This run uses the ASAP7 PDK with modified .lib files. The gates' delay, capacitance and power values were changed, so the results differ from those of the original ASAP7. The other PDK files (.lef, .gds, wire RC) are unchanged.

==> config.mk <==
export PLATFORM = asap7
export DESIGN_NAME = scmp_opdec_queue
export DESIGN_NICKNAME = d
export VERILOG_FILES = /design/src/rtl/scmp_microcode_pak.sv /design/src/rtl/scmp_opdec_core.sv /design/src/rtl/scmp_opdec_queue.sv
export SDC_FILE = /design/constraint.sdc
export NUM_CORES = 1
export LEC_CHECK = 0
export BUFFER_PORTS_ARGS = -buffer_cell BUFx2_ASAP7_75t_R
export CORE_MARGIN = 1.5
export CORE_UTILIZATION = 37
export CORNER = TC
export DETAILED_ROUTE_END_ITERATION = 6
export PLACE_DENSITY = 0.57
export SETUP_SLACK_MARGIN = 50.0
export SYNTH_ARGS = -nofsm -noshare
export SYNTH_HDL_FRONTEND = slang
export SYNTH_HIERARCHICAL = 1
export SYNTH_MINIMUM_KEEP_SIZE = 0
export SYNTH_SLANG_ARGS = --single-unit
export TC_NLDM_LIB_FILES = /design/modified/asap7sc7p5t_AO_RVT_TT_nldm_211120.lib /design/modified/asap7sc7p5t_INVBUF_RVT_TT_nldm_220122.lib /design/modified/asap7sc7p5t_OA_RVT_TT_nldm_211120.lib /design/modified/asap7sc7p5t_SIMPLE_RVT_TT_nldm_211120.lib /design/modified/asap7sc7p5t_SEQ_RVT_TT_nldm_220123.lib
==> constraint.sdc <==
# times in ps, capacitances in fF
create_clock -name clk -period 760 [get_ports clk]
set_input_delay 76 -clock clk [delete_from_list [all_inputs] [get_ports clk]]
set_output_delay 76 -clock clk [all_outputs]
set_load 1 [all_outputs]
==> src/rtl/scmp_microcode_pak.sv <==
// Shared microcode types for the SC/MP core: entry labels, decode tag and the opcode decode table.
package scmp_microcode_pak;

    typedef enum logic [4:0] {
        PcFetch, PcHalt, PcDly, PcXae, PcSt, PcDad, PcLd, PcDae, PcLde, PcIld, PcDld,
        PcJmp, PcXpal, PcXpah, PcXppc, PcCl, PcIe, PcCsa, PcCas, PcNop, PcSio
    } NEXTPC_t;

    typedef struct packed {
        NEXTPC_t pc;
        logic    dly;
    } opdec_tag_t;

    typedef struct packed {
        logic [7:0] data;
        opdec_tag_t tag;
    } opq_entry_t;

    // First match wins; overlapping ranges rely on this ordering.
    function automatic opdec_tag_t opdec_decode(input logic [7:0] op);
        opdec_tag_t t;
        t.pc  = PcFetch;
        t.dly = 1'b0;
        if (op == 8'h00)                                t.pc = PcHalt;
        else if (op == 8'h8F) begin
            t.pc  = PcDly;
            t.dly = 1'b1;
        end
        else if (op == 8'h01)                           t.pc = PcXae;
        else if (op[7:3] == 5'b11001 && op != 8'hCC)    t.pc = PcSt;
        else if (op[7:3] == 5'b11101)                   t.pc = PcDad;
        else if (op[7:6] == 2'b11)                      t.pc = PcLd;
        else if (op == 8'h68)                           t.pc = PcDae;
        else if (op[7:6] == 2'b01 && op[2:0] == 3'b000) t.pc = PcLde;
        else if (op[7:2] == 6'b101010)                  t.pc = PcIld;
        else if (op[7:2] == 6'b101110)                  t.pc = PcDld;
        else if (op[7:4] == 4'h9)                       t.pc = PcJmp;
        else if (op[7:2] == 6'b001100)                  t.pc = PcXpal;
        else if (op[7:2] == 6'b001101)                  t.pc = PcXpah;
        else if (op[7:2] == 6'b001111)                  t.pc = PcXppc;
        else if (op[7:1] == 7'b0000001)                 t.pc = PcCl;
        else if (op[7:1] == 7'b0000010)                 t.pc = PcIe;
        else if (op == 8'h06)                           t.pc = PcCsa;
        else if (op == 8'h07)                           t.pc = PcCas;
        else if (op == 8'h08)                           t.pc = PcNop;
        else if (op == 8'h19)                           t.pc = PcSio;
        return t;
    endfunction

endpackage

==> src/rtl/scmp_opdec_core.sv <==
// Combinational opcode decoder on the prefetch queue write path.
module scmp_opdec_core
    import scmp_microcode_pak::*;
(
    input  logic [7:0] op_i,
    output opdec_tag_t tag_o
);

    assign tag_o = opdec_decode(op_i);

endmodule

==> src/rtl/scmp_opdec_queue.sv <==
// Prefetch byte queue with decode-at-write, presenting whole instructions to the sequencer.
// Optional instruction counter port/logic enabled by defining SCMP_OPDEC_STATS_EN.
module scmp_opdec_queue
    import scmp_microcode_pak::*;
#(
    parameter  int unsigned DEPTH = 4,
    localparam int unsigned CNT_W = $clog2(DEPTH) + 1
) (
    input  logic             clk,
    input  logic             rst_n,
    input  logic             flush,
    input  logic             in_valid,
    output logic             in_ready,
    input  logic [7:0]       in_byte,
    output logic             out_valid,
    input  logic             out_ready,
    output logic [7:0]       out_op,
    output logic [7:0]       out_disp,
    output logic             out_len2,
    output NEXTPC_t          out_pc,
    output logic             out_dly,
    output logic [CNT_W-1:0] count
`ifdef SCMP_OPDEC_STATS_EN
    ,
    output logic [15:0]      icount
`endif
);

    localparam int unsigned PTR_W = $clog2(DEPTH);

    opq_entry_t       mem_q [DEPTH];
    opq_entry_t       mem_d [DEPTH];
    logic [PTR_W-1:0] wr_ptr_q, wr_ptr_d;
    logic [PTR_W-1:0] rd_ptr_q, rd_ptr_d;
    logic [PTR_W-1:0] rd_ptr_p1;
    logic [CNT_W-1:0] count_q, count_d;
    logic [CNT_W-1:0] pop_n;
    logic             exp_disp_q, exp_disp_d;
    opdec_tag_t       in_tag;
    logic             push, pop, len2;

    scmp_opdec_core u_core (
        .op_i  (in_byte),
        .tag_o (in_tag)
    );

    assign rd_ptr_p1 = rd_ptr_q + 1'b1;
    assign len2      = mem_q[rd_ptr_q].data[7];

    assign in_ready  = count_q < CNT_W'(DEPTH);
    // A two-byte op is only presented once its displacement has landed.
    assign out_valid = (count_q != '0 && !len2) || count_q >= CNT_W'(2);
    assign out_op    = mem_q[rd_ptr_q].data;
    assign out_disp  = len2 ? mem_q[rd_ptr_p1].data : 8'h00;
    assign out_len2  = len2;
    assign out_pc    = mem_q[rd_ptr_q].tag.pc;
    assign out_dly   = mem_q[rd_ptr_q].tag.dly;
    assign count     = count_q;

    assign push  = in_valid && in_ready;
    assign pop   = out_valid && out_ready;
    assign pop_n = pop ? (len2 ? CNT_W'(2) : CNT_W'(1)) : '0;

    always_comb begin
        mem_d      = mem_q;
        wr_ptr_d   = wr_ptr_q;
        rd_ptr_d   = rd_ptr_q;
        count_d    = count_q;
        exp_disp_d = exp_disp_q;
        if (flush) begin
            wr_ptr_d   = '0;
            rd_ptr_d   = '0;
            count_d    = '0;
            exp_disp_d = 1'b0;
        end else begin
            if (push) begin
                mem_d[wr_ptr_q] = '{data: in_byte, tag: in_tag};
                wr_ptr_d        = wr_ptr_q + 1'b1;
                // Operand bytes never set the flag, keeping opcode alignment.
                exp_disp_d      = exp_disp_q ? 1'b0 : in_byte[7];
            end
            if (pop) begin
                rd_ptr_d = len2 ? rd_ptr_q + PTR_W'(2) : rd_ptr_p1;
            end
            count_d = count_q + CNT_W'(push) - pop_n;
        end
    end

    always_ff @(posedge clk) begin
        if (!rst_n) begin
            for (int i = 0; i < int'(DEPTH); i++) begin
                mem_q[i] <= '0;
            end
            wr_ptr_q   <= '0;
            rd_ptr_q   <= '0;
            count_q    <= '0;
            exp_disp_q <= 1'b0;
        end else begin
            mem_q      <= mem_d;
            wr_ptr_q   <= wr_ptr_d;
            rd_ptr_q   <= rd_ptr_d;
            count_q    <= count_d;
            exp_disp_q <= exp_disp_d;
        end
    end

`ifdef SCMP_OPDEC_STATS_EN
    logic [15:0] icount_q, icount_d;

    always_comb begin
        icount_d = icount_q;
        if (pop) begin
            icount_d = icount_q + 16'd1;
        end
    end

    always_ff @(posedge clk) begin
        if (!rst_n) begin
            icount_q <= '0;
        end else begin
            icount_q <= icount_d;
        end
    end

    assign icount = icount_q;
`endif

endmodule

==> asap7_excerpts/config.mk <==
# Some lines of asap7/config.mk
# A value set with ?= is a default, which the design's own settings replace.
export DONT_USE_CELLS          = *x1p*_ASAP7* *xp*_ASAP7*
export DONT_USE_CELLS          += SDF* ICG*
export PLACE_DENSITY ?= 0.60
export MIN_ROUTING_LAYER       ?= M2
export MIN_CLK_ROUTING_LAYER   ?= M4
export MAX_ROUTING_LAYER       ?= M7
==> asap7_excerpts/tech.lef <==
# Some lines of asap7/lef/asap7_tech_1x_201209.lef
LAYER M1
  TYPE ROUTING ;
  DIRECTION VERTICAL ;
  PITCH 0.036 ;
  WIDTH 0.018 ;
END M1
LAYER M2
  TYPE ROUTING ;
  DIRECTION HORIZONTAL ;
  WIDTH 0.018 ;
  PITCH 0.045 0.036 ;
END M2
LAYER M3
  TYPE ROUTING ;
  DIRECTION VERTICAL ;
  PITCH 0.036 ;
  WIDTH 0.018 ;
END M3
LAYER M4
  TYPE ROUTING ;
  DIRECTION HORIZONTAL ;
  PITCH 0.048 ;
  WIDTH 0.024 ;
END M4
LAYER M5
  TYPE ROUTING ;
  DIRECTION VERTICAL ;
  PITCH 0.048 ;
  WIDTH 0.024 ;
END M5
LAYER M6
  TYPE ROUTING ;
  DIRECTION HORIZONTAL ;
  PITCH 0.064 ;
  WIDTH 0.032 ;
END M6
LAYER M7
  TYPE ROUTING ;
  DIRECTION VERTICAL ;
  PITCH 0.064 ;
  WIDTH 0.032 ;
  TYPE ROUTING ;
  DIRECTION VERTICAL ;
END M7
# Some lines of asap7/lef/asap7sc7p5t_28_R_1x_220121a.lef
SITE asap7sc7p5t
  CLASS CORE ;
  SIZE 0.054 BY 0.270 ;
END asap7sc7p5t
==> asap7_excerpts/setRC.tcl <==
# Some lines of asap7/setRC.tcl
# Resistance in kohm and capacitance in fF, per um of wire. Final timing uses extracted values instead.
set_layer_rc -layer M2 -resistance 4.62311E-02 -capacitance 1.84542E-01
set_layer_rc -layer M3 -resistance 3.63251E-02 -capacitance 1.53955E-01
set_layer_rc -layer M4 -resistance 2.03083E-02 -capacitance 1.89434E-01
set_layer_rc -layer M5 -resistance 1.93005E-02 -capacitance 1.71593E-01
set_layer_rc -layer M6 -resistance 1.18619E-02 -capacitance 1.76146E-01
set_layer_rc -layer M7 -resistance 1.25311E-02 -capacitance 1.47030E-01
set_wire_rc -signal -resistance 3.23151E-02 -capacitance 1.73323E-01
set_wire_rc -clock -resistance 5.13971E-02 -capacitance 1.44549E-01
==> asap7_excerpts/modified/cells.lib <==
/* Modified .lib (not the original ASAP7 values) */
/* Excerpt of the modified library that the flow read. It holds, for a selection of cell families,
   the type with the most total area after synthesis of the first run. Some cells of the worst setup
   path after synthesis of the first run are included. Some of that path's arcs have their delay
   table, with only the index points near the path's slews and loads. Of an arc's conditions, only
   those that set its delay on the path are kept. Further tables are examples, with their first few
   index points only. All files have the units and conditions of the first. Other cells, attributes
   and tables are omitted. */
/* /design/modified/asap7sc7p5t_AO_RVT_TT_nldm_211120.lib (modified) */
library (asap7sc7p5t_AO_RVT_TT_nldm_211120) {
  delay_model : table_lookup;
  capacitive_load_unit (1,ff);
  leakage_power_unit : "1pW";
  time_unit : "1ps";
  voltage_unit : "1V";
  nom_voltage : 0.7;
  lu_table_template (delay_template_7x7_x1) {
    variable_1 : input_net_transition;
    variable_2 : total_output_net_capacitance;
  }
  cell (AO21x1_ASAP7_75t_R) {
    area : 0.08748;
    leakage_power () {
      value : 112.84;
    }
    pin (Y) {
      direction : output;
      function : "(A1 * A2) + (B)";
      max_capacitance : 46.08;
    }
    pin (A1) {
      direction : input;
      capacitance : 0.4337;
    }
    pin (A2) {
      direction : input;
      capacitance : 0.444616;
    }
    pin (B) {
      direction : input;
      capacitance : 0.445175;
    }
  }
  cell (AOI211x1_ASAP7_75t_R) {
    area : 0.17496;
    pin (Y) {
      direction : output;
      function : "(!A1 * !B * !C) + (!A2 * !B * !C)";
      max_capacitance : 46.08;
      timing () {
        related_pin : "B";
        timing_sense : negative_unate;
        timing_type : combinational;
        when : "(!A1 * A2 * !C)";
        cell_rise (delay_template_7x7_x1) {
          index_1 ("20, 40");
          index_2 ("0.72, 1.44, 2.88");
          values ( \
            "20.5323, 25.8416, 36.2006", \
            "24.8384, 31.202, 42.4242" \
          );
        }
      }
    }
    pin (A1) {
      direction : input;
      capacitance : 0.640655;
    }
    pin (A2) {
      direction : input;
      capacitance : 0.705945;
    }
    pin (B) {
      direction : input;
      capacitance : 0.686924;
    }
    pin (C) {
      direction : input;
      capacitance : 0.752068;
    }
  }
}
/* /design/modified/asap7sc7p5t_INVBUF_RVT_TT_nldm_220122.lib (modified) */
library (asap7sc7p5t_INVBUF_RVT_TT_nldm_211120) {
  lu_table_template (delay_template_7x7_x1) {
    variable_1 : input_net_transition;
    variable_2 : total_output_net_capacitance;
  }
  cell (BUFx2_ASAP7_75t_R) {
    area : 0.0729;
    leakage_power () {
      value : 61.3917;
    }
    pin (Y) {
      direction : output;
      function : "A";
      max_capacitance : 92.16;
    }
    pin (A) {
      direction : input;
      capacitance : 0.550307;
    }
  }
  cell (BUFx6f_ASAP7_75t_R) {
    area : 0.1458;
    pin (Y) {
      direction : output;
      function : "A";
      max_capacitance : 184.32;
      timing () {
        related_pin : "A";
        timing_sense : positive_unate;
        timing_type : combinational;
        cell_rise (delay_template_7x7_x1) {
          index_1 ("10, 20, 40");
          index_2 ("2.88, 5.76");
          values ( \
            "21.0175, 24.1106", \
            "25.2486, 28.3292", \
            "31.6292, 34.8041" \
          );
        }
      }
    }
    pin (A) {
      direction : input;
      capacitance : 1.23896;
    }
  }
  cell (INVx1_ASAP7_75t_R) {
    area : 0.04374;
    leakage_power () {
      value : 48.0893;
    }
    pin (Y) {
      direction : output;
      function : "!A";
      max_capacitance : 46.08;
      timing () {
        related_pin : "A";
        timing_sense : negative_unate;
        timing_type : combinational;
        cell_rise (delay_template_7x7_x1) {
          index_1 ("5, 10, 20");
          index_2 ("0.72, 1.44, 2.88");
          values ( \
            "9.73908, 13.8762, 21.9615", \
            "12.2661, 16.3784, 24.4112", \
            "16.3464, 21.5287, 29.8421" \
          );
        }
      }
    }
    pin (A) {
      direction : input;
      capacitance : 0.477345;
    }
  }
}
/* /design/modified/asap7sc7p5t_OA_RVT_TT_nldm_211120.lib (modified) */
library (asap7sc7p5t_OA_RVT_TT_nldm_211120) {
  lu_table_template (delay_template_7x7_x1) {
    variable_1 : input_net_transition;
    variable_2 : total_output_net_capacitance;
  }
  power_lut_template (power_template_7x7_x1) {
    variable_1 : input_transition_time;
    variable_2 : total_output_net_capacitance;
  }
  cell (OA211x2_ASAP7_75t_R) {
    area : 0.11664;
    leakage_power () {
      value : 71.3007;
    }
    pin (Y) {
      direction : output;
      function : "(A1 * B * C) + (A2 * B * C)";
      max_capacitance : 92.16;
      timing () {
        related_pin : "B";
        timing_sense : positive_unate;
        timing_type : combinational;
        when : "(A1 * A2 * C)";
        cell_fall (delay_template_7x7_x1) {
          index_1 ("10, 20");
          index_2 ("1.44, 2.88");
          values ( \
            "72.1974, 80.1211", \
            "78.6662, 86.5516" \
          );
        }
      }
      internal_power () {
        related_pin : "C";
        when : "(!A1 * A2 * B)";
        rise_power (power_template_7x7_x1) {
          index_1 ("5, 10");
          index_2 ("1.44, 2.88");
          values ( \
            "0.229888, 0.237439", \
            "0.22748, 0.235202" \
          );
        }
      }
    }
    pin (A1) {
      direction : input;
      capacitance : 0.405116;
    }
    pin (A2) {
      direction : input;
      capacitance : 0.429034;
    }
    pin (B) {
      direction : input;
      capacitance : 0.326864;
    }
    pin (C) {
      direction : input;
      capacitance : 0.335697;
    }
  }
}
/* /design/modified/asap7sc7p5t_SIMPLE_RVT_TT_nldm_211120.lib (modified) */
library (asap7sc7p5t_SIMPLE_RVT_TT_nldm_211120) {
  lu_table_template (delay_template_7x7_x1) {
    variable_1 : input_net_transition;
    variable_2 : total_output_net_capacitance;
  }
  power_lut_template (power_template_7x7_x1) {
    variable_1 : input_transition_time;
    variable_2 : total_output_net_capacitance;
  }
  cell (AND2x2_ASAP7_75t_R) {
    area : 0.08748;
    leakage_power () {
      value : 131.812;
    }
    pin (Y) {
      direction : output;
      function : "(A * B)";
      max_capacitance : 92.16;
    }
    pin (A) {
      direction : input;
      capacitance : 0.473659;
    }
    pin (B) {
      direction : input;
      capacitance : 0.515796;
    }
  }
  cell (AND3x1_ASAP7_75t_R) {
    area : 0.08748;
    pin (Y) {
      direction : output;
      function : "(A * B * C)";
      max_capacitance : 46.08;
      timing () {
        related_pin : "C";
        timing_sense : positive_unate;
        timing_type : combinational;
        cell_fall (delay_template_7x7_x1) {
          index_1 ("20, 40, 80");
          index_2 ("0.72, 1.44");
          values ( \
            "33.607, 38.0081", \
            "42.6033, 47.1907", \
            "55.0082, 59.8321" \
          );
        }
      }
    }
    pin (A) {
      direction : input;
      capacitance : 0.57796;
    }
    pin (B) {
      direction : input;
      capacitance : 0.541955;
    }
    pin (C) {
      direction : input;
      capacitance : 0.541244;
    }
  }
  cell (FAx1_ASAP7_75t_R) {
    area : 0.20412;
    leakage_power () {
      value : 135.801;
    }
    pin (CON) {
      direction : output;
      function : "(!A * !B) + (!A * !CI) + (!B * !CI)";
      max_capacitance : 46.08;
      timing () {
        related_pin : "B";
        timing_sense : negative_unate;
        timing_type : combinational;
        when : "(A * !CI)";
        cell_fall (delay_template_7x7_x1) {
          index_1 ("40, 80");
          index_2 ("0.72, 1.44");
          values ( \
            "35.8155, 42.541", \
            "46.6212, 55.6487" \
          );
        }
      }
    }
    pin (SN) {
      direction : output;
      function : "(A * B * !CI) + (A * !B * CI) + (!A * B * CI) + (!A * !B * !CI)";
      max_capacitance : 46.08;
    }
    pin (A) {
      direction : input;
      capacitance : 1.55292;
    }
    pin (B) {
      direction : input;
      capacitance : 1.6972;
    }
    pin (CI) {
      direction : input;
      capacitance : 1.27029;
    }
  }
  cell (NAND2x1_ASAP7_75t_R) {
    area : 0.08748;
    leakage_power () {
      value : 49.2672;
    }
    pin (Y) {
      direction : output;
      function : "(!A) + (!B)";
      max_capacitance : 46.08;
      timing () {
        related_pin : "B";
        timing_sense : negative_unate;
        timing_type : combinational;
        cell_fall (delay_template_7x7_x1) {
          index_1 ("10, 20");
          index_2 ("0.72, 1.44, 2.88");
          values ( \
            "12.4599, 15.72, 22.0542", \
            "15.6302, 20.0565, 27.1509" \
          );
        }
      }
      internal_power () {
        related_pin : "B";
        rise_power (power_template_7x7_x1) {
          index_1 ("5, 10");
          index_2 ("0.72, 1.44");
          values ( \
            "0.230735, 0.239914", \
            "0.221658, 0.228849" \
          );
        }
      }
    }
    pin (A) {
      direction : input;
      capacitance : 0.831754;
    }
    pin (B) {
      direction : input;
      capacitance : 0.831878;
    }
  }
  cell (NOR2x2_ASAP7_75t_R) {
    area : 0.1458;
    leakage_power () {
      value : 78.7805;
    }
    pin (Y) {
      direction : output;
      function : "(!A * !B)";
      max_capacitance : 92.16;
      timing () {
        related_pin : "A";
        timing_sense : negative_unate;
        timing_type : combinational;
        cell_rise (delay_template_7x7_x1) {
          index_1 ("5, 10, 20");
          index_2 ("1.44, 2.88");
          values ( \
            "18.0012, 23.5222", \
            "20.8799, 26.4367", \
            "25.4208, 31.6273" \
          );
        }
      }
    }
    pin (A) {
      direction : input;
      capacitance : 1.85356;
    }
    pin (B) {
      direction : input;
      capacitance : 1.9688;
    }
  }
  cell (OR3x1_ASAP7_75t_R) {
    area : 0.08748;
    pin (Y) {
      direction : output;
      function : "(A) + (B) + (C)";
      max_capacitance : 46.08;
      timing () {
        related_pin : "A";
        timing_sense : positive_unate;
        timing_type : combinational;
        cell_fall (delay_template_7x7_x1) {
          index_1 ("10, 20, 40");
          index_2 ("0.72, 1.44");
          values ( \
            "50.6248, 57.4207", \
            "56.0497, 62.8291", \
            "66.3921, 73.3248" \
          );
        }
      }
    }
    pin (A) {
      direction : input;
      capacitance : 0.556018;
    }
    pin (B) {
      direction : input;
      capacitance : 0.519878;
    }
    pin (C) {
      direction : input;
      capacitance : 0.520147;
    }
  }
  cell (OR4x1_ASAP7_75t_R) {
    area : 0.10206;
    leakage_power () {
      value : 84.3856;
    }
    pin (Y) {
      direction : output;
      function : "(A) + (B) + (C) + (D)";
      max_capacitance : 46.08;
    }
    pin (A) {
      direction : input;
      capacitance : 0.560404;
    }
    pin (B) {
      direction : input;
      capacitance : 0.518744;
    }
    pin (C) {
      direction : input;
      capacitance : 0.51491;
    }
    pin (D) {
      direction : input;
      capacitance : 0.533198;
    }
  }
  cell (XNOR2x2_ASAP7_75t_R) {
    area : 0.16038;
    leakage_power () {
      value : 122.999;
    }
    pin (Y) {
      direction : output;
      function : "(A * B) + (!A * !B)";
      max_capacitance : 92.16;
    }
    pin (A) {
      direction : input;
      capacitance : 0.826757;
    }
    pin (B) {
      direction : input;
      capacitance : 0.799296;
    }
  }
  cell (XOR2x2_ASAP7_75t_R) {
    area : 0.16038;
    pin (Y) {
      direction : output;
      function : "(A * !B) + (!A * B)";
      max_capacitance : 92.16;
      timing () {
        related_pin : "B";
        timing_sense : positive_unate;
        timing_type : combinational;
        when : "!A";
        cell_fall (delay_template_7x7_x1) {
          index_1 ("40, 80");
          index_2 ("1.44, 2.88");
          values ( \
            "49.6326, 54.7527", \
            "60.4442, 65.845" \
          );
        }
      }
    }
    pin (A) {
      direction : input;
      capacitance : 0.782711;
    }
    pin (B) {
      direction : input;
      capacitance : 0.826226;
    }
  }
}
/* /design/modified/asap7sc7p5t_SEQ_RVT_TT_nldm_220123.lib (modified) */
library (asap7sc7p5t_SEQ_RVT_TT_nldm_220123) {
  lu_table_template (delay_template_7x7) {
    variable_1 : input_net_transition;
    variable_2 : total_output_net_capacitance;
  }
  power_lut_template (passive_power_template_7x1) {
    variable_1 : input_transition_time;
  }
  cell (DFFHQNx1_ASAP7_75t_R) {
    area : 0.2916;
    leakage_power () {
      value : 101.084;
    }
    pin (QN) {
      direction : output;
      function : "IQN";
      max_capacitance : 46.08;
      timing () {
        related_pin : "CLK";
        timing_sense : non_unate;
        timing_type : rising_edge;
        cell_rise (delay_template_7x7) {
          index_1 ("5, 10");
          index_2 ("0.72, 1.44, 2.88");
          values ( \
            "52.043, 57.4519, 66.2613", \
            "53.9585, 59.3736, 68.1849" \
          );
        }
      }
    }
    pin (CLK) {
      direction : input;
      capacitance : 0.365547;
      internal_power () {
        when : "(!D * !QN)";
        fall_power (passive_power_template_7x1) {
          index_1 ("5, 10");
          values ( \
            "0.4935, 0.490548" \
          );
        }
      }
    }
    pin (D) {
      direction : input;
      capacitance : 0.430293;
    }
    ff (IQN,IQNN) {
      clocked_on : "CLK";
      next_state : "!D";
    }
  }
}
Results with the modified .lib:
==> The excerpt's cells in the synthesized netlist of the first run <==
{ "synth_cells_by_type": {"columns": ["cell_type", "count", "area_um2"], "rows": [
  ["DFFHQNx1", 63, 18.371],
  ["OA211x2", 83, 9.681],
  ["NAND2x1", 81, 7.086],
  ["BUFx2", 84, 6.124],
  ["AO21x1", 29, 2.537],
  ["AND2x2", 24, 2.100],
  ["INVx1", 35, 1.531],
  ["AND3x1", 14, 1.225],
  ["OR4x1", 10, 1.021],
  ["OR3x1", 6, 0.525],
  ["XNOR2x2", 3, 0.481],
  ["BUFx6f", 2, 0.292],
  ["NOR2x2", 2, 0.292],
  ["FAx1", 1, 0.204],
  ["AOI211x1", 1, 0.175],
  ["XOR2x2", 1, 0.160],
  ["other types (18)", 59, 6.401],
  ["total", 498, 58.203]
]} }

==> Worst setup path after synthesis of the first run, arc by arc <==
OpenSTA, ideal clock, no wires.
{ "synth_launch": {"path_type": "register -> register", "launch_clk_at_ps": 0.0} }
{ "synth_arcs": {"columns": ["cell_type", "pins", "edges", "input_transition_ps", "fanout", "load_cap_fF", "cell_delay_ps", "out_arrival_ps"], "rows": [
  ["DFFHQNx1", "CLK -> QN", "rise -> rise", 0.0, 2, 2.07, 59.4, 59.4],
  ["BUFx6f", "A -> Y", "rise -> rise", 33.5, 10, 5.38, 32.3, 91.7],
  ["NAND2x1", "B -> Y", "rise -> fall", 16.6, 1, 0.32, 12.3, 104.0],
  ["OA211x2", "B -> Y", "fall -> fall", 13.7, 3, 1.77, 76.4, 180.4],
  ["OR3x1", "A -> Y", "fall -> fall", 32.8, 1, 0.65, 62.0, 242.3],
  ["BUFx3", "A -> Y", "fall -> fall", 22.6, 7, 5.28, 36.1, 278.4],
  ["AND3x1", "C -> Y", "fall -> fall", 21.3, 1, 0.91, 35.4, 313.8],
  ["OAI21x1", "A1 -> Y", "fall -> rise", 17.8, 1, 1.70, 35.9, 349.7],
  ["FAx1", "B -> CON", "rise -> fall", 53.0, 1, 0.82, 40.4, 390.0],
  ["XOR2x2", "B -> Y", "fall -> fall", 44.3, 2, 1.05, 49.4, 439.4],
  ["OR3x1", "C -> Y", "fall -> fall", 16.5, 1, 0.69, 57.2, 496.6],
  ["AOI211x1", "B -> Y", "fall -> rise", 22.3, 1, 0.44, 18.9, 515.6],
  ["AO21x1", "B -> Y", "rise -> rise", 28.8, 1, 0.43, 23.4, 539.0]
]} }
{ "synth_capture": {"arrival_ps": 539.0, "required_ps": 737.6, "path_slack_ps": 198.7} }

Results with the modified .lib:
==> results of run 1 <==
==> kinds of logic (layout without fill, tap and decap cells) <==
group                      after synthesis  after routing  synth area share (%)
DFF                                     63             63                 31.56
and+or+nand+nor                        160            160                 25.03
adders and majority gates                1              1                0.3507
xor gates and xnor gates                 4              4                 1.102
AOI/OAI and AO/OA                      141            141                 27.20
buffers and inverters                  129             97                 14.75
==> cells in the mapped netlist, types with 2 or more instances <==
master / number
OR2x2: 9
NOR2x2: 2
OA211x2: 83
AOI21x1: 8
DFFHQNx1: 63
AND5x1: 3
AND2x2: 24
NAND2x1: 81
BUFx2: 84
XNOR2x2: 3
INVx2: 2
NOR2x1: 3
INVx1: 35
BUFx3: 6
OAI21x1: 9
OA21x2: 6
AND3x1: 14
AND4x1: 4
OR3x1: 6
AO21x1: 29
OR4x1: 10
BUFx6f: 2
==> final cells by class <==
| class | count | share of cell area (%) |
|---|---|---|
| clock buffers | 13 | 2.353 |
| repair buffers | 47 | 5.993 |
| flip-flops and latches | 63 | 31.20 |
| well taps | 92 | 4.557 |
| multi-input cells | 306 | 53.07 |
| inverters | 37 | 2.823 |
==> sequential cells by signal, indices dropped and copies added (netlist names) <==
name	count
mem_q	56
rd_ptr_q	2
count	3
wr_ptr_q	2
==> power by group through the flow <==
stage / clock, uW / combinational, uW / sequential [uW]
CTS: 59.0 / 34.9 / 90.3
detailed placement: 0 / 34.7 / 93.9
finish: 57.9 / 34.6 / 90.3
global route: 61.8 / 36.6 / 90.5
global placement: 0 / 34.6 / 93.9
floorplan: 0 / 29.4 / 93.6
==> worst paths after layout <==
path	startpoint	endpoint	slack (ps)	cells after the start
hold reg to reg	count[1]	count[2]	95	2
setup / recovery	rd_ptr_q[0]	count[2]	80	10
setup reg to reg	rd_ptr_q[0]	count[2]	80	10
hold / removal	out_ready	rd_ptr_q[1]	33	2
==> metrics by stage <==
stage                     power [uW]  util (%)
after floorplan                123.0         -
after global placement         128.4     36.95
after detailed placement       128.6     36.95
after CTS                      184.1     37.84
after global routing           188.9     37.84
final                          182.8     37.84
==> layout by cell type (no fill, tap or decap), types with 2 or more instances in the layout <==
cell type  count
OR3x1          6
INVx2          3
AND5x1         3
DFFHQNx1      63
XNOR2x2        3
NAND2x1       81
NOR2x1         3
OA21x2         6
OR4x1         10
BUFx3          7
INVx1         34
BUFx2         40
OR2x2          9
AND4x1         4
AND2x2        24
BUFx4          9
AND3x1        14
OAI21x1        9
BUFx5          3
AO21x1        29
OA211x2       83
NOR2x2         2
AOI21x1        8
==> layer usage <==
| layer | vias to the layer above | wire (um) | GRT usage, % |
|---|---|---|---|
| M2 | 2240 | 493 | 13.53 |
| M3 | 199 | 565 | 11.49 |
| M5 | 0 | 26 | 1.934 |
| M4 | 34 | 62 | 0.9660 |
| M7 | - | 0 | 0 |
| M1 | 1592 | - | - |
| M6 | 0 | 0 | 0 |
==> results.cfg, run 1 <==
[clock_tree]
clockBufferDepth = 2
htree_levels = 3
clkSlewWorstSetupHoldPaths_ps = 22
cts_buffers = 9
post_cts_resized = 0
cts_setup_buffers = 0
cts_tree = done
clock-root-buffer = BUFx4
cts_hold_buf = 0
clock_sinks = 63
clkLatencyLatePin_ps = 79

[pwr]
power_density_mw_per_mm2 = 3104
p_switching_uw = 47.14
share_comb_of_total_power_pct = 18.9
ir_drop_uv = 624.6
intPower_uw = 135.6
power_frac_clock_pct = 31.7
leakage_uw = 0.03279
switching_share_pct = 25.79
seq_power_share_pct = 49.4

[sta]
clock-skew-final_ps = 4.504
fin_ws_ps = 79.98
max-slew-margin-rel_pct = 19.72
fin_crit_ps = 680.0
worst_slew_pin_slew_ps = 256.9
slew_violations = 0
fmax_mhz = 1471
hold_viol = 0
grt_setup_unrepaired = no
setup_viol = 0
whs_ps = 32.79
min_period_over_period_pct = 89.48
finalSetupTns_ps = 0

[placed_design]
io_buffers = 40
dp_cells = 545
place.gp.congestion = 0.5270
place_area_um2 = 57.49
place_hpwl_um = 772.5
place_ws_ps = 72.50

[yosys]
async_reset_ff_share_pct = 0
yosysTopAreaCell = DFFHQNx1
synth_area_leaders = DFFHQNx1 (32%), OA211x2 (17%), NAND2x1 (12%)
synth_area_per_cell_um2 = 0.1169
ys.flop_type = DFFHQNx1
ys_seq_area_share_pct = 31.56
synth_cell_type_count = 34
ys_seq_elements = 63
netlist_instances = 498
syn_area_um2 = 58.20
synth_fp_nets = 512
synth_top_area_share_pct = 31.56
yosys_warnings = 33

[worst_setup_path]
crit_fanout = 24
path_cells = INVx2 > OA211x2 > OR2x2 > OA211x2 > XNOR2x2 > FAx1 > XOR2x2 > OR3x1 > AOI211x1 > AO21x1
cpMostUsedCell = OA211x2
cp_top_family = compound AO/OA/AOI/OAI gates
cpPeakStageDelay_ps = 125
worstPathRequired_ps = 828
endpoint_kind = register
critical_path_class = reg2reg
start_kind = register
cp_slowest_cell = OA211x2
worst-path-buf-inv = 1
arrival_ps = 748

[cells_and_area]
fin_cells = 558
syn2layout_area_growth_pct = 1.153
n_antenna_cell = 0
multi_input_area_um2 = 31.24
regArea_um2 = 18.37
n_fill_cell = 769
final_area_um2 = 58.87
drive_above_1_share_pct = 41.85
num-nets-final = 478

[drt]
vias_per_cell = 7.285
ant_nets = 0
wl_per_cell_um = 2.057
drtIter0Drc = 105
first_pass_iters = 4
route.detailed.drc = 0
wl_mm = 1.148
via_count = 4065

[floorplanning]
ioPinCount = 41
die_x_um = 15.54
core-area_um2 = 155.6
die-area_um2 = 241.6
num_rows = 46
start_util_pct = 37.41
die_h_um = 15.54

[global_routing]
grt_max_degree = 61
grt_pass1_vias = 3735
grt_use_total_pct = 5.773
grt_pass1_wl_mm = 1.841
grt-ovfl-total = 0

[min_path]
hp-class = in2reg

[run]
cap_violations = 0

[outcome]
status = finished, final reports clean
No activity file was read; power rests on OpenSTA's default activity.
==> run 2, diff against run 1 <==
PLACE_DENSITY = 0.59   (was 0.57)
clock period = 600 ps   (was 760 ps; I/O delays follow)
Results with the modified .lib:
==> run 2 against run 1 <==
Non-clock buffer count is 8 higher. Fmax up 22%. Sequential share of layout area down 0.51 points. Via count shrank 0.79%.
==> results.cfg, run 2 (synthesis gave the netlist of run 1 again) <==
[drt]
wl_per_cell_um = 1.988
drtIter0Drc = 116
wl_m2_um = 499
vias_per_cell = 7.100
via_count = 4033
wl_m4_um = 71
ant_nets = 0
route.detailed.drc = 0
first_pass_iters = 4
wl_m3_um = 534
wl_mm = 1.129

[cells_and_area]
num-nets-final = 486
layout_commonest_cell = OA211x2
regArea_um2 = 18.39
final_area_um2 = 59.89
top_register = mem_q
n_antenna_cell = 0
multi_input_area_um2 = 31.24
final_util_pct = 38.49
final_cell_mix = OA211x2 (83), NAND2x1 (81), DFFHQNx1 (62), BUFx2 (40), INVx1 (34)
syn2layout_area_growth_pct = 2.906
n_fill_cell = 766
drive_above_1_share_pct = 43.28
largest_reg_flops = 56

[pwr]
power_density_mw_per_mm2 = 3928
leakage_uw = 0.03384
power_frac_clock_pct = 32.4
seq_power_share_pct = 48.6
intPower_uw = 173.6
ir_drop_uv = 929.6
p_total_uw = 235.3
share_comb_of_total_power_pct = 19.0
p_switching_uw = 61.63
switching_share_pct = 26.19

[worst_setup_path]
worst-path-buf-inv = 0
path_cells = NAND2x1 > OA211x2 > OR2x2 > OA211x2 > XNOR2x2 > FAx1 > XOR2x2 > OR3x1 > AOI211x1 > AO21x1
critical_path_class = reg2reg
worstPathRequired_ps = 667
cpPeakStageDelay_ps = 85
endpoint_kind = register
start_kind = register
cpMostUsedCell = OA211x2
arrival_ps = 624
cp_top_family = compound AO/OA/AOI/OAI gates
crit_fanout = 7
cp_slowest_cell = OA211x2

[sta]
hold_viol = 0
min_period_over_period_pct = 92.79
slew_violations = 0
fmax_mhz = 1796
fin_ws_ps = 43.25
fin_crit_ps = 556.8
finalSetupTns_ps = 0
max-slew-margin-rel_pct = 53.15
grt_setup_unrepaired = yes
setup_viol = 0
worst_slew_pin_slew_ps = 149.9
clock-skew-final_ps = 4.660

[placed_design]
place.gp.congestion = 0.5396
place_area_um2 = 58.22
place_ws_ps = 21.88
place_hpwl_um = 752.4
io_buffers = 40

[min_path]
hp-class = in2reg

[clock_tree]
clock-root-buffer = BUFx4
clkSlewWorstSetupHoldPaths_ps = 22
clock_sinks = 63
cts_hold_buf = 0
cts_buffers = 9
clockBufferDepth = 2
htree_levels = 3
cts_tree = done
clkLatencyLatePin_ps = 80

[outcome]
status = finished, final reports clean

[global_routing]
grt_max_degree = 59
grt-ovfl-total = 0
grt_pass1_wl_mm = 1.806
grt_pass1_vias = 3652
grt_use_total_pct = 5.696

[floorplanning]
start_util_pct = 37.41
die_x_um = 15.54
num_rows = 46
die_h_um = 15.54
ioPinCount = 41
die-area_um2 = 241.6
core-area_um2 = 155.6

[run]
cap_violations = 0
[run 2: cell count changes in the layout (fill, tap and decap cells not counted)]
cell / delta
DFFHQNx1: -1
BUFx3: +5
BUFx5: +1
INVx3: +3
INVx2: -1
BUFx6f: +2
DFFHQNx2: +1
[run 2: layer usage]
layer / track usage (%) / up-vias / share of wire, %
M7: 0 / - / 0
M3: 10.70 / 185 / 47
M2: 13.66 / 2203 / 44
M5: 1.634 / 0 / 2.1
M4: 1.707 / 35 / 6.3
M1: - / 1610 / -
M6: 0 / 0 / 0
[run 2: cell type report]
class                           instances  area share, %
Multi-Input combinational cell        306          52.17
Sequential cell                        63          30.70
Tap cell                               92          4.479
Inverter                               37          2.799
Clock inverter                          2         0.2434
Timing Repair Buffer                   55          7.303
Clock buffer                           13          2.313
[run 2: power groups by stage]
stage | sequential [uW] | clock, uW | combinational (uW)
after floorplan | 119 | 0 | 37.2
after global placement | 119 | 0 | 44.6
after detailed placement | 119 | 0 | 44.6
after CTS | 114 | 77.4 | 45.0
after global routing | 115 | 81.5 | 47.3
final | 114 | 76.3 | 44.7
[run 2: worst register-to-register path, delay by kind of cell, from the launching register on]
kind                       cells  stage delay, ps
AOI/OAI and AO/OA              4             205
DFF                            1              79
and+or+nand+nor                3             137
adders and majority gates      1              32
xor gates and xnor gates       2              93
[run 2: metrics by stage]
stage | hold slack (ps) | instances
after floorplan | 67.65 | 498
after global placement | 91.97 | 552
after detailed placement | 96.12 | 552
after CTS | 11.97 | 568
after global routing | 6.169 | 568
final | 12.04 | 568
[run 2: timing repair]
action,CTS,global route
setup buffers,1,0
setup endpoints to repair,7,7
pin swaps,4,1
cloned,0,0
gates resized for setup,1,3
[run 2: final timing paths]
check	startpoint	endpoint	slack, ps	cells after the start
setup / recovery	rd_ptr_q[1]	count[2]	43	10
hold / removal	out_ready	rd_ptr_q[1]	12	2
setup reg to reg	rd_ptr_q[1]	count[2]	43	10
hold reg to reg	count[1]	count[2]	96	2
